`config.mk`:
```
export PLATFORM = ihp-sg13g2
export DESIGN_NAME = mem_arbiter
export DESIGN_NICKNAME = d
export VERILOG_FILES = /design/src/rtl/mem_arb_pkg.sv /design/src/rtl/arb_rr2.sv /design/src/rtl/mem_arbiter.sv
export SDC_FILE = /design/constraint.sdc
export NUM_CORES = 1
export LEC_CHECK = 0
export ABC_AREA = 1
export BUFFER_PORTS_ARGS = -buffer_cell sg13g2_buf_2
export CORE_MARGIN = 20
export CORE_UTILIZATION = 49
export CTS_CLUSTER_SIZE = 6
export DETAILED_ROUTE_END_ITERATION = 6
export GPL_ROUTABILITY_DRIVEN = 0
export PLACE_DENSITY = 0.91
export SLEW_MARGIN = 20
export SYNTH_ARGS = -nofsm -noshare
export SYNTH_HDL_FRONTEND = slang
export SYNTH_HIERARCHICAL = 1
export SYNTH_SLANG_ARGS = --single-unit
```
`constraint.sdc`:
```
create_clock -name clk -period 8.3 [get_ports clk]
set_input_delay 1.66 -clock clk [delete_from_list [all_inputs] [get_ports clk]]
set_output_delay 1.66 -clock clk [all_outputs]
set_load 0.01 [all_outputs]
```
`src/rtl/mem_arb_pkg.sv`:
```
// Shared types and constants for the two-port memory arbiter.
package mem_arb_pkg;

   typedef enum logic [1:0] {
      IDLE = 2'd0,
      BUSY = 2'd1,
      RESP = 2'd2
   } state_t;

   typedef logic port_t;

   localparam port_t PORT_I = 1'b0;
   localparam port_t PORT_D = 1'b1;

   localparam int unsigned TIMEOUT_DEF = 15;

endpackage

```
`src/rtl/arb_rr2.sv`:
```
// Two-way round-robin grant: a lone request wins, a tie goes to the port not granted last.
module arb_rr2
   import mem_arb_pkg::*;
(
   input  logic  req_i,
   input  logic  req_d,
   input  port_t last_grant,
   output port_t grant
);

   always_comb begin
      if (req_i && req_d) begin
         grant = (last_grant == PORT_D) ? PORT_I : PORT_D;
      end else if (req_d) begin
         grant = PORT_D;
      end else begin
         grant = PORT_I;
      end
   end

endmodule

```
`src/rtl/mem_arbiter.sv`:
```
// Arbitrates an instruction-fetch port and a data port onto one memory interface,
// one access at a time, with a wait-cycle timeout that aborts stalled accesses.
//
//   state | meaning
//   IDLE  | no access in flight, arbitrate on incoming requests
//   BUSY  | strobe asserted with latched address/data, waiting for mem_ready
//   RESP  | one-cycle ack to the granted port, err reports a timeout
module mem_arbiter
   import mem_arb_pkg::*;
#(
   parameter int unsigned TIMEOUT = TIMEOUT_DEF
) (
   input  logic        clk,
   input  logic        rst,
   input  logic        i_req,
   input  logic [31:0] i_addr,
   output logic        i_ack,
   output logic [31:0] i_rdata,
   input  logic        d_req,
   input  logic        d_we,
   input  logic [31:0] d_addr,
   input  logic [31:0] d_wdata,
   output logic        d_ack,
   output logic [31:0] d_rdata,
   output logic        err,
   output logic        mem_rd,
   output logic        mem_wr,
   output logic [31:0] mem_addr,
   output logic [31:0] mem_wdata,
   input  logic [31:0] mem_rdata,
   input  logic        mem_ready
);

   localparam logic [7:0] TO_CNT = TIMEOUT[7:0];

   state_t      state_q, state_d;
   port_t       port_q, port_d;
   port_t       last_grant_q, last_grant_d;
   logic        we_q, we_d;
   logic [31:0] addr_q, addr_d;
   logic [31:0] wdata_q, wdata_d;
   logic [7:0]  cnt_q, cnt_d;
   logic        mem_rd_q, mem_rd_d;
   logic        mem_wr_q, mem_wr_d;
   logic        i_ack_q, i_ack_d;
   logic        d_ack_q, d_ack_d;
   logic        err_q, err_d;
   logic [31:0] i_rdata_q, i_rdata_d;
   logic [31:0] d_rdata_q, d_rdata_d;
   port_t       grant;

   arb_rr2 u_arb (
      .req_i      (i_req),
      .req_d      (d_req),
      .last_grant (last_grant_q),
      .grant      (grant)
   );

   always_comb begin
      state_d      = state_q;
      port_d       = port_q;
      last_grant_d = last_grant_q;
      we_d         = we_q;
      addr_d       = addr_q;
      wdata_d      = wdata_q;
      cnt_d        = cnt_q;
      mem_rd_d     = 1'b0;
      mem_wr_d     = 1'b0;
      i_ack_d      = 1'b0;
      d_ack_d      = 1'b0;
      err_d        = 1'b0;
      i_rdata_d    = i_rdata_q;
      d_rdata_d    = d_rdata_q;
      case (state_q)
         IDLE: begin
            if (i_req || d_req) begin
               state_d      = BUSY;
               port_d       = grant;
               last_grant_d = grant;
               we_d         = (grant == PORT_D) && d_we;
               addr_d       = (grant == PORT_D) ? d_addr : i_addr;
               wdata_d      = (grant == PORT_D) ? d_wdata : 32'd0;
               cnt_d        = 8'd0;
               mem_rd_d     = !we_d;
               mem_wr_d     = we_d;
            end
         end
         BUSY: begin
            // mem_ready wins over a timeout landing on the same cycle
            if (mem_ready) begin
               state_d = RESP;
               i_ack_d = (port_q == PORT_I);
               d_ack_d = (port_q == PORT_D);
               if (!we_q) begin
                  if (port_q == PORT_I) begin
                     i_rdata_d = mem_rdata;
                  end else begin
                     d_rdata_d = mem_rdata;
                  end
               end
            end else if (cnt_q + 8'd1 == TO_CNT) begin
               state_d = RESP;
               cnt_d   = cnt_q + 8'd1;
               i_ack_d = (port_q == PORT_I);
               d_ack_d = (port_q == PORT_D);
               err_d   = 1'b1;
            end else begin
               cnt_d    = cnt_q + 8'd1;
               mem_rd_d = mem_rd_q;
               mem_wr_d = mem_wr_q;
            end
         end
         RESP: begin
            state_d = IDLE;
         end
         default: begin
            state_d = IDLE;
         end
      endcase
   end

   always_ff @(posedge clk or posedge rst) begin
      if (rst) begin
         state_q      <= IDLE;
         port_q       <= PORT_I;
         last_grant_q <= PORT_D;
         we_q         <= 1'b0;
         addr_q       <= 32'd0;
         wdata_q      <= 32'd0;
         cnt_q        <= 8'd0;
         mem_rd_q     <= 1'b0;
         mem_wr_q     <= 1'b0;
         i_ack_q      <= 1'b0;
         d_ack_q      <= 1'b0;
         err_q        <= 1'b0;
         i_rdata_q    <= 32'd0;
         d_rdata_q    <= 32'd0;
      end else begin
         state_q      <= state_d;
         port_q       <= port_d;
         last_grant_q <= last_grant_d;
         we_q         <= we_d;
         addr_q       <= addr_d;
         wdata_q      <= wdata_d;
         cnt_q        <= cnt_d;
         mem_rd_q     <= mem_rd_d;
         mem_wr_q     <= mem_wr_d;
         i_ack_q      <= i_ack_d;
         d_ack_q      <= d_ack_d;
         err_q        <= err_d;
         i_rdata_q    <= i_rdata_d;
         d_rdata_q    <= d_rdata_d;
      end
   end

   assign i_ack     = i_ack_q;
   assign d_ack     = d_ack_q;
   assign err       = err_q;
   assign i_rdata   = i_rdata_q;
   assign d_rdata   = d_rdata_q;
   assign mem_rd    = mem_rd_q;
   assign mem_wr    = mem_wr_q;
   assign mem_addr  = addr_q;
   assign mem_wdata = wdata_q;

endmodule

```
==> results of run 1 <==
## worst paths after layout
kind	endpoint	slack (ps)
setup / recovery	mem_addr[17]	5460
hold / removal	i_rdata[19]	290
setup reg to reg	mem_addr[17]	6570
hold reg to reg	i_rdata[19]	290
max in group asynchronous	d_ack	5570
min in group asynchronous	d_rdata[0]	1540
## layout by cell type, fill, tap and decap left out, drive strengths merged, types with 5 or more instances in the layout
cell type,count
dfrbpq,146
nor2b,5
buf,379
nand2,161
nor2,46
a22oi,7
nand3,33
a21oi,37
inv,99
o21ai,74
## worst max-delay path: stages
cell     delay, ps
buf_2           60
or2_1           70
nand2_1        120
nor2b_1        240
buf_1          180
buf_1          220
buf_1          200
buf_1          190
nand2_1         90
nand3_1         60
## layout make-up
cell class	instances	area (um^2)
sequential	146	7152
fill	988	6887
multi-input combinational	374	3103
timing repair buffer	330	2878
clock buffer	49	1504
inverter	85	477.2
clock inverter	14	76.20
## kinds of logic after synthesis
group / after synthesis / synth area share [%]
and+or+nand+nor: 254 / 17.89
DFF: 146 / 64.71
AOI/OAI and AO/OA: 120 / 10.18
buffers and inverters: 117 / 7.223
## layer usage
layer   routed length [um]  vias to the layer above  part of all wire (%)
Metal1                   -                     2851                     -
Metal2               16650                     2661                    58
Metal3               10550                      162                    37
Metal4                1558                        2                   5.4
Metal5                   8                        -                 0.028
## through the flow
step | setup slack, ps | cells | power, uW | util, % | hold WS (ps)
3_5_place_dp | 5153 | 935 | 2194 | 61.65 | 281.7
2_1_floorplan | 3943 | 637 | 1824 | - | 275.9
6_report | 5464 | 998 | 3016 | 68.80 | 289.1
4_1_cts | 5507 | 998 | 3029 | 68.80 | 289.4
3_3_place_gp | 5211 | 935 | 2161 | 61.65 | 278.5
5_1_grt | 5360 | 998 | 3149 | 68.80 | 302.2
## registers in the layout (all words and copies together) (netlist names), 2 cells and up
register and count:
cnt_q 8, state_q 2, mem_wdata 32, i_rdata 32
d_rdata 32, mem_addr 32
## power by group
| group | total, uW | internal (uW) | switching [uW] |
|---|---|---|---|
| Combinational | 686 | 290 | 396 |
| Sequential | 1500 | 1390 | 112 |
| Clock | 826 | 576 | 250 |
| Total | 3020 | 2260 | 758 |
==> metrics.csv, run 1 <==
stage,metric,value,unit
outcome,status,"finished, violations left",
outcome,failing checks,fanout limit,
yosys,Yosys top cell area share,64.71,%
placed_design,# port buffers,266,
worst_hold_path,worst hold start,i_rdata[19],
global_route,vias in the first global route,5784,
yosys,top_reg_cell synth,dfrbpq_1,
yosys,main area contributors after synthesis,"dfrbpq_1 (65%), nand2_1 (10%), o21ai_1 (6.1%)",
pwr,VDD IR max,2234,uV
global_route,Metal2 GRT Util,29.31,%
floorplanning,# Taps,0,
yosys,most frequent cells after synthesis,"nand2_1 (157), dfrbpq_1 (146), inv_1 (81), o21ai_1 (74), nor2_1 (44)",
layout,fin area,15190,um^2
floorplanning,Die Width,190.2,um
yosys,register area share after synthesis,64.71,%
floorplanning,core area,22080,um^2
clock_tree,total CTS buffers,49,
clock_tree,Max Root-Sink Buffers,3,
clock_tree,# hold bufs at CTS,0,
clock_tree,clock latency on the worst-skew pair,370,ps
yosys,syn_area_per_cell,17.35,um^2
detailed_routing,DRC violations left,0,
global_route,Metal3 Use GR,13.85,%
sta,Fmax,0.3526,GHz
clock_tree,H-tree depth,5,
worst_setup_path,Worst R2R Start,state_q[1],
worst_hold_path,Worst Hold Class,flip-flop to flip-flop,
worst_setup_path,Critical Path Sink Type,flip-flop,
clock_tree,Sink Count,146,
floorplanning,Initial Util,50.07,%
yosys,cell taking the most area after synthesis,dfrbpq_1,
sta,Tmin final,2836,ps
detailed_routing,Initial DRT Pass Iterations,5,
floorplanning,io pins,267,
sta,setup TNS,0,ps
global_route,largest net degree at the start of global routing,17,
detailed_routing,WL final,28770,um
yosys,Syn Inst Count,637,
detailed_routing,Avg WL per Cell,28.83,um
yosys,Syn Nets,771,
detailed_routing,vias,5676,
worst_hold_path,Hold Crit Depth,2,
worst_setup_path,crit path launch,i_req,
worst_setup_path,Crit Path Class,input port to flip-flop,
detailed_routing,DRT antenna net count,0,
sta,max-fanout violation count,1,
worst_setup_path,Worst EP arrival,3080,ps
layout,diodes inserted,0,
yosys,synth warn,4,
yosys,"count leader, synth",nand2_1,
sta,final hold violations,0,
global_route,busiest grt layer,Metal2,
pwr,Pleak,0.5590,uW
global_route,initial antenna violation count,0,
yosys,Post-Syn Area,11050,um^2
worst_setup_path,CP startpoint kind,input port,
global_route,grt total ovfl,0,
clock_tree,Root Driver,buf_8,
layout,fraction of layout cells with a size suffix above 1,33.27,%
worst_setup_path,cells on worst reg2reg path,9,
yosys,"flops & latches, synth",146,
clock_tree,CTS tree,done,
detailed_routing,initial drt markers,393,
global_route,Overall Global Routing Usage,10.59,%
sta,Final Skew,6.998,ps
layout,area grow syn2layout,37.43,%
sta,worst-margin pin slew,276.8,ps
sta,Slew headroom,88.96,%
clock_tree,# Post-CTS Setup Buffers,0,
floorplanning,Die ar.,36170,um^2
placed_design,placed inst area,13610,um^2
layout,layout net count,1120,
job,max-cap viol count,0,
pwr,Pwr Density,198.6,nW/um^2
worst_setup_path,CP required,8540,ps
sta,Tcrit/Tclk final,34.17,%
clock_tree,CTS resizes,0,
sta,RSZ-0062 raised after global routing,no,
worst_setup_path,CP Max Fanout,8,
sta,"Setup violations, final",0,
placed_design,hpwl dp,23010,um
floorplanning,DIE HEIGHT,190.2,um
floorplanning,# rows,39,
global_route,Metal4 GRT Util,1.175,%
detailed_routing,Vias/cell,5.687,
sta,final slew viol count,0,
global_route,first-pass GRT wire length,42800,um
clock_tree,clock transition at the registers of the reported paths,30,ps
yosys,Unique masters post-synth,26,
(Power assumes the default switching activity.)
==> run 2: changes to the inputs <==
- CORE_UTILIZATION: 49 -> 45
- PLACE_DENSITY: 0.91 -> 0.89
- clock period: 8.3 -> 2.4 ns (I/O delays scaled with it)
==> metrics.csv, run 2 (synthesis results as in run 1) <==
stage,metric,value,unit,change
outcome,status,"finished, violations left",,
outcome,failing checks,fanout limit,,
pwr,Reg power frac,49.8,%,about the same
sta,RSZ-0062 raised after global routing,no,,
sta,final setup margin,1010,ps,-4454 ps
placed_design,pre-CTS WS,689.3,ps,-4464 ps
floorplanning,Die Width,196.7,um,+3.4%
detailed_routing,Vias/cell,5.591,,-1.7%
sta,max-fanout violation count,1,,unchanged
floorplanning,Initial Util,46.72,%,-3.3 points
clock_tree,# hold bufs at CTS,0,,unchanged
sta,Final Skew,4.594,ps,-2.404 ps
detailed_routing,DRT antenna net count,0,,unchanged
detailed_routing,Avg WL per Cell,27.41,um,-4.9%
global_route,initial antenna violation count,0,,unchanged
job,max-cap viol count,0,,unchanged
detailed_routing,Initial DRT Pass Iterations,4,,-1
detailed_routing,WL final,27760,um,-3.5%
floorplanning,# Taps,0,,unchanged
pwr,Clock Power Share,27.3,%,about the same
clock_tree,Max Root-Sink Buffers,3,,unchanged
pwr,Comb power frac,22.9,%,+0.2 points
clock_tree,H-tree depth,5,,unchanged
layout,"commonest non-fill, non-tap cell in the layout",buf_2,,
global_route,Overall Global Routing Usage,9.485,%,-1.1 points
floorplanning,DIE HEIGHT,196.7,um,+3.4%
clock_tree,CTS resizes,0,,unchanged
worst_setup_path,Worst EP arrival,1620,ps,-1460 ps
global_route,largest net degree at the start of global routing,17,,unchanged
clock_tree,Root Driver,buf_8,,
detailed_routing,initial drt markers,364,,-7.4%
clock_tree,clock latency on the worst-skew pair,370,ps,about the same
placed_design,hpwl dp,22640,um,-1.6%
worst_setup_path,Critical Path Sink Type,flip-flop,,
floorplanning,# rows,40,,+2.6%
sta,final hold violations,0,,unchanged
pwr,sw frac,24.61,%,-0.51 points
layout,area grow syn2layout,38.51,%,
sta,"Setup violations, final",0,,unchanged
detailed_routing,DRC violations left,0,,unchanged
worst_hold_path,Worst Hold Class,input port to flip-flop,,
layout,layout net count,1135,,+1.3%
worst_setup_path,CP Max Fanout,8,,unchanged
sta,Slew headroom,90.11,%,+1.1 points
detailed_routing,vias,5664,,-0.21%
worst_setup_path,CP required,2630,ps,-5910 ps
layout,Fillers,1136,,+15%
sta,setup TNS,0,ps,unchanged
global_route,grt total ovfl,0,,unchanged
clock_tree,clock transition at the registers of the reported paths,20,ps,about the same
layout,fraction of layout cells with a size suffix above 1,33.37,%,+0.10 points
pwr,VDD IR max,11300,uV,+410%
placed_design,Post-Place Cells,950,,+1.6%
sta,Fmax,0.7192,GHz,
pwr,sw power,2555,uW,+240%
sta,worst-margin pin slew,248.1,ps,-28.74 ps
floorplanning,Die ar.,38700,um^2,+7.0%
layout,diodes inserted,0,,unchanged
pwr,Overall Power,10380,uW,+240%
worst_setup_path,Crit Path Class,flip-flop to flip-flop,,
layout,post-route insts no fill,1013,,+1.5%
global_route,vias in the first global route,5599,,-3.2%
sta,final slew viol count,0,,unchanged
global_route,first-pass GRT wire length,41330,um,-3.4%
floorplanning,core area,23660,um^2,+7.2%
clock_tree,Sink Count,146,,unchanged
sta,Tmin final,1390,ps,
floorplanning,io pins,267,,unchanged
layout,most frequent cells in the layout,"buf_2 (271), nand2_1 (157), dfrbpq_1 (146)",,
worst_setup_path,CP startpoint kind,flip-flop,,
pwr,Pleak,0.6453,uW,+15%
clock_tree,CTS tree,done,,
clock_tree,total CTS buffers,49,,unchanged
pwr,Internal Power,7828,uW,+250%
layout,post-layout util,64.71,%,-4.1 points
clock_tree,# Post-CTS Setup Buffers,0,,unchanged
placed_design,# port buffers,266,,unchanged
pwr,Pwr Density,678.2,nW/um^2,+240%
sta,Tcrit/Tclk final,57.94,%,
-- run 2: cell count changes in the layout (fill, tap and decap cells not counted), sizes merged --
cell,change
buf,+15
-- run 2: routing by layer --
layer	global-route usage [%]	share of wire (%)	up-vias	wire (um)
Metal1	-	-	2872	-
Metal2	25.88	57	2594	15700
Metal3	13.17	39	198	10700
Metal4	0.4232	4.9	0	1369
Metal5	0	0	-	0
-- run 2: cell type report --
type	instances	area, um^2	area share, %
clock inverter	14	76.20	0.4977
inverter	85	479.0	3.129
multi-input combinational	374	3103	20.27
clock buffer	49	1504	9.825
timing repair buffer	345	2996	19.57
sequential	146	7152	46.72
-- run 2: per-stage QoR --
step	area [um^2]	hold slack (ps)
global placement	13730	276.9
global route	15310	260.2
detailed placement	13730	280.3
finish	15310	283.0
CTS	15310	258.4
floorplan	11060	275.9
-- run 2: power by group through the flow --
stage / sequential [uW] / clock (uW) / combinational [uW]
global route: 5260 / 2980 / 2630
CTS: 5180 / 2860 / 2410
global placement: 5170 / 0 / 2310
detailed placement: 5190 / 0 / 2390
finish: 5170 / 2830 / 2370
floorplan: 5350 / 0 / 939
-- run 2: final timing paths --
check                            start             to  slack (ps)  depth (start not counted)
max                         state_q[0]    i_rdata[22]        1010                          8
min                         d_wdata[8]   mem_wdata[8]         280                          3
max reg2reg                 state_q[0]    i_rdata[22]        1010                          8
min reg2reg                i_rdata[18]    i_rdata[18]         290                          2
max in group asynchronous          rst   mem_wdata[3]        1340                          5
min in group asynchronous          rst  mem_wdata[20]         400                          2
-- run 2: critical path, cell delays in order, from the launching register on --
cell and delay (ps):
dfrbpq_1 190, nor2b_2 170, inv_4 50, nor2_1 80
nand2_1 160, buf_1 170, buf_1 170, buf_1 160
o21ai_1 110
==> run 3: changes to the inputs <==
- ABC_AREA: 1 -> 0
- PLACE_DENSITY: 0.89 -> 0.88
- clock period: 2.4 -> 1.2 ns (I/O delays scaled with it)
==> metrics.csv, run 3 <==
stage,metric,value,unit,change
outcome,status,"finished, violations left",,
outcome,failing checks,fanout limit,,
detailed_routing,Avg WL per Cell,31.91,um,+16%
global_route,grt total ovfl,0,,unchanged
sta,Final Skew,9.510,ps,+4.916 ps
worst_setup_path,crit-path cells,"nand2b_1, nor3_2, buf_1, nand2_2, buf_1, mux2_1",,
floorplanning,io pins,267,,unchanged
floorplanning,Die ar.,39660,um^2,+2.5%
worst_setup_path,critical path's most frequent cell,buf_1,,
layout,layout net count,1050,,-7.5%
yosys,Unique masters post-synth,31,,+19%
job,max-cap viol count,0,,unchanged
worst_hold_path,Worst Hold Class,input port to flip-flop,,
detailed_routing,DRT antenna net count,0,,unchanged
clock_tree,Max Root-Sink Buffers,3,,unchanged
worst_setup_path,"Largest stage delay, worst path",210,ps,+20 ps
floorplanning,core area,24620,um^2,+4.1%
yosys,Yosys top cell area share,62.76,%,-1.9 points
layout,area grow syn2layout,38.51,%,about the same
clock_tree,H-tree depth,5,,unchanged
yosys,Syn Inst Count,550,,-14%
sta,Tcrit/Tclk final,96.34,%,+38 points
layout,most frequent cells in the layout,"buf_2 (285), dfrbpq_1 (146), o21ai_1 (75)",,
worst_setup_path,Worst EP arrival,1400,ps,-220 ps
detailed_routing,WL final,29620,um,+6.7%
layout,diodes inserted,0,,unchanged
yosys,main area contributors after synthesis,"dfrbpq_1 (63%), mux2_1 (11%), o21ai_1 (6.0%)",,
clock_tree,CTS tree,done,,
yosys,"flops & latches, synth",146,,unchanged
clock_tree,total CTS buffers,49,,unchanged
detailed_routing,initial drt markers,277,,-24%
yosys,most frequent cells after synthesis,"dfrbpq_1 (146), o21ai_1 (75), mux2_1 (66), inv_1 (39), nand2_1 (39)",,
yosys,Syn Nets,684,,-11%
yosys,top_reg_cell synth,dfrbpq_1,,
clock_tree,# hold bufs at CTS,0,,unchanged
yosys,register area share after synthesis,62.76,%,-1.9 points
placed_design,hpwl dp,22760,um,+0.52%
sta,max-fanout violation count,1,,unchanged
global_route,vias in the first global route,5435,,-2.9%
floorplanning,Die Width,199.1,um,+1.2%
sta,final slew viol count,0,,unchanged
yosys,cell taking the most area after synthesis,dfrbpq_1,,
yosys,"count leader, synth",dfrbpq_1,,
clock_tree,Root Driver,buf_8,,
pwr,Pleak,0.7033,uW,+9.0%
global_route,initial antenna violation count,0,,unchanged
floorplanning,DIE HEIGHT,199.1,um,+1.2%
placed_design,# port buffers,266,,unchanged
sta,Tmin final,1156,ps,-234.4 ps
clock_tree,clock latency on the worst-skew pair,370,ps,about the same
sta,Fmax,0.8650,GHz,+20%
worst_setup_path,Crit Path Class,flip-flop to flip-flop,,
pwr,VDD IR max,13770,uV,+22%
pwr,Pwr Density,1372,nW/um^2,+100%
clock_tree,clock transition at the registers of the reported paths,30,ps,about the same
worst_setup_path,CP Max Fanout,8,,unchanged
global_route,largest net degree at the start of global routing,17,,unchanged
layout,storage element area,7152,um^2,unchanged
pwr,Overall Power,21650,uW,+110%
sta,Slew headroom,89.24,%,-0.87 points
yosys,Post-Syn Area,11400,um^2,+3.1%
worst_setup_path,Critical Path Sink Type,flip-flop,,
layout,"commonest non-fill, non-tap cell in the layout",buf_2,,
yosys,synth warn,4,,unchanged
sta,Hold WS,34.82,ps,-248.2 ps
layout,fraction of layout cells with a size suffix above 1,38.36,%,+5.0 points
sta,worst-margin pin slew,269.8,ps,+21.70 ps
floorplanning,Initial Util,46.28,%,-0.44 points
sta,final hold violations,0,,unchanged
floorplanning,# Taps,0,,unchanged
floorplanning,# rows,41,,+2.5%
layout,Fillers,1115,,-1.8%
detailed_routing,Initial DRT Pass Iterations,4,,unchanged
clock_tree,CTS resizes,0,,unchanged
global_route,first-pass GRT wire length,42440,um,+2.7%
detailed_routing,vias,5283,,-6.7%
worst_setup_path,CP startpoint kind,flip-flop,,
detailed_routing,DRC violations left,0,,unchanged
clock_tree,Sink Count,146,,unchanged
global_route,Overall Global Routing Usage,9.710,%,+0.23 points
worst_setup_path,CP required,1440,ps,-1190 ps
sta,"Setup violations, final",0,,unchanged
detailed_routing,Vias/cell,5.693,,+1.8%
yosys,syn_area_per_cell,20.72,um^2,+19%
layout,area taken by multi-input logic gates,3525,um^2,+14%
worst_setup_path,"slowest stage cell, crit path",buf_1,,
==> run 3: final cells by class <==
type / count / share of cell area [%]
multi-input cells: 323 / 22.33
clock buffers: 49 / 9.529
clock inverters: 14 / 0.4828
flip-flops and latches: 146 / 45.31
repair buffers: 356 / 20.92
inverters: 40 / 1.425
==> run 3: critical path: cells and delay by family, from the launching register on <==
family | cells | cell delay [ps]
multiplexers | 1 | 200
buffers and inverters | 2 | 310
flip-flops | 1 | 170
AND/OR/NAND/NOR | 3 | 340
==> run 3: path summary, 6_finish.rpt <==
kind	endpoint	cells after the start	start	slack [ps]
setup / recovery	d_rdata[23]	6	state_q[1]	40
hold / removal	mem_wdata[30]	3	d_wdata[30]	30
setup reg to reg	d_rdata[23]	6	state_q[1]	40
hold reg to reg	mem_addr[20]	2	mem_addr[20]	280
max in group asynchronous	d_rdata[30]	4	rst	650
min in group asynchronous	d_rdata[13]	2	rst	130
==> run 3: cell families (layout without fill, tap and decap cells) <==
| group | after synthesis | after routing | synth area share [%] |
|---|---|---|---|
| AOI/OAI and AO/OA | 118 | 118 | 9.632 |
| xor gates and xnor gates | 2 | 2 | 0.2547 |
| buffers and inverters | 81 | 459 | 6.305 |
| DFF | 146 | 146 | 62.76 |
| muxes | 66 | 66 | 10.51 |
| and+or+nand+nor | 137 | 137 | 10.54 |
==> run 3: stage by stage <==
step / utilization [%] / cell area [um^2] / setup TNS [ps] / worst slack [ps] / std cells
after floorplan: - / 11400 / 0 / 115.8 / 550
after detailed placement: 57.59 / 14180 / -59.35 / -21.14 / 864
after global routing: 64.11 / 15790 / -5.713 / -5.713 / 928
after global placement: 57.59 / 14180 / 0 / 18.97 / 864
after CTS: 64.01 / 15760 / 0 / 45.57 / 927
final: 64.11 / 15790 / 0 / 43.91 / 928
==> run 3: per-layer routing <==
metal | vias to the layer above | wire (um) | GRT usage [%]
Metal1 | 2731 | - | -
Metal2 | 2460 | 14380 | 22.14
Metal3 | 92 | 14780 | 17.18
Metal4 | 0 | 452 | 0
Metal5 | - | 0 | 0
==> run 3: report_power, final <==
| part | internal, uW | switching, uW | total (uW) |
|---|---|---|---|
| clock network | 3980 | 1760 | 5750 |
| registers | 9670 | 906 | 10600 |
| logic | 2650 | 2690 | 5330 |
| total | 16300 | 5360 | 21700 |
==> run 3: repair_timing <==
action | 4_1_cts | 5_1_grt
setup buffers | 0 | 1
setup endpoints to repair | 0 | 3
endpoints found under the hold margin | 0 | 0
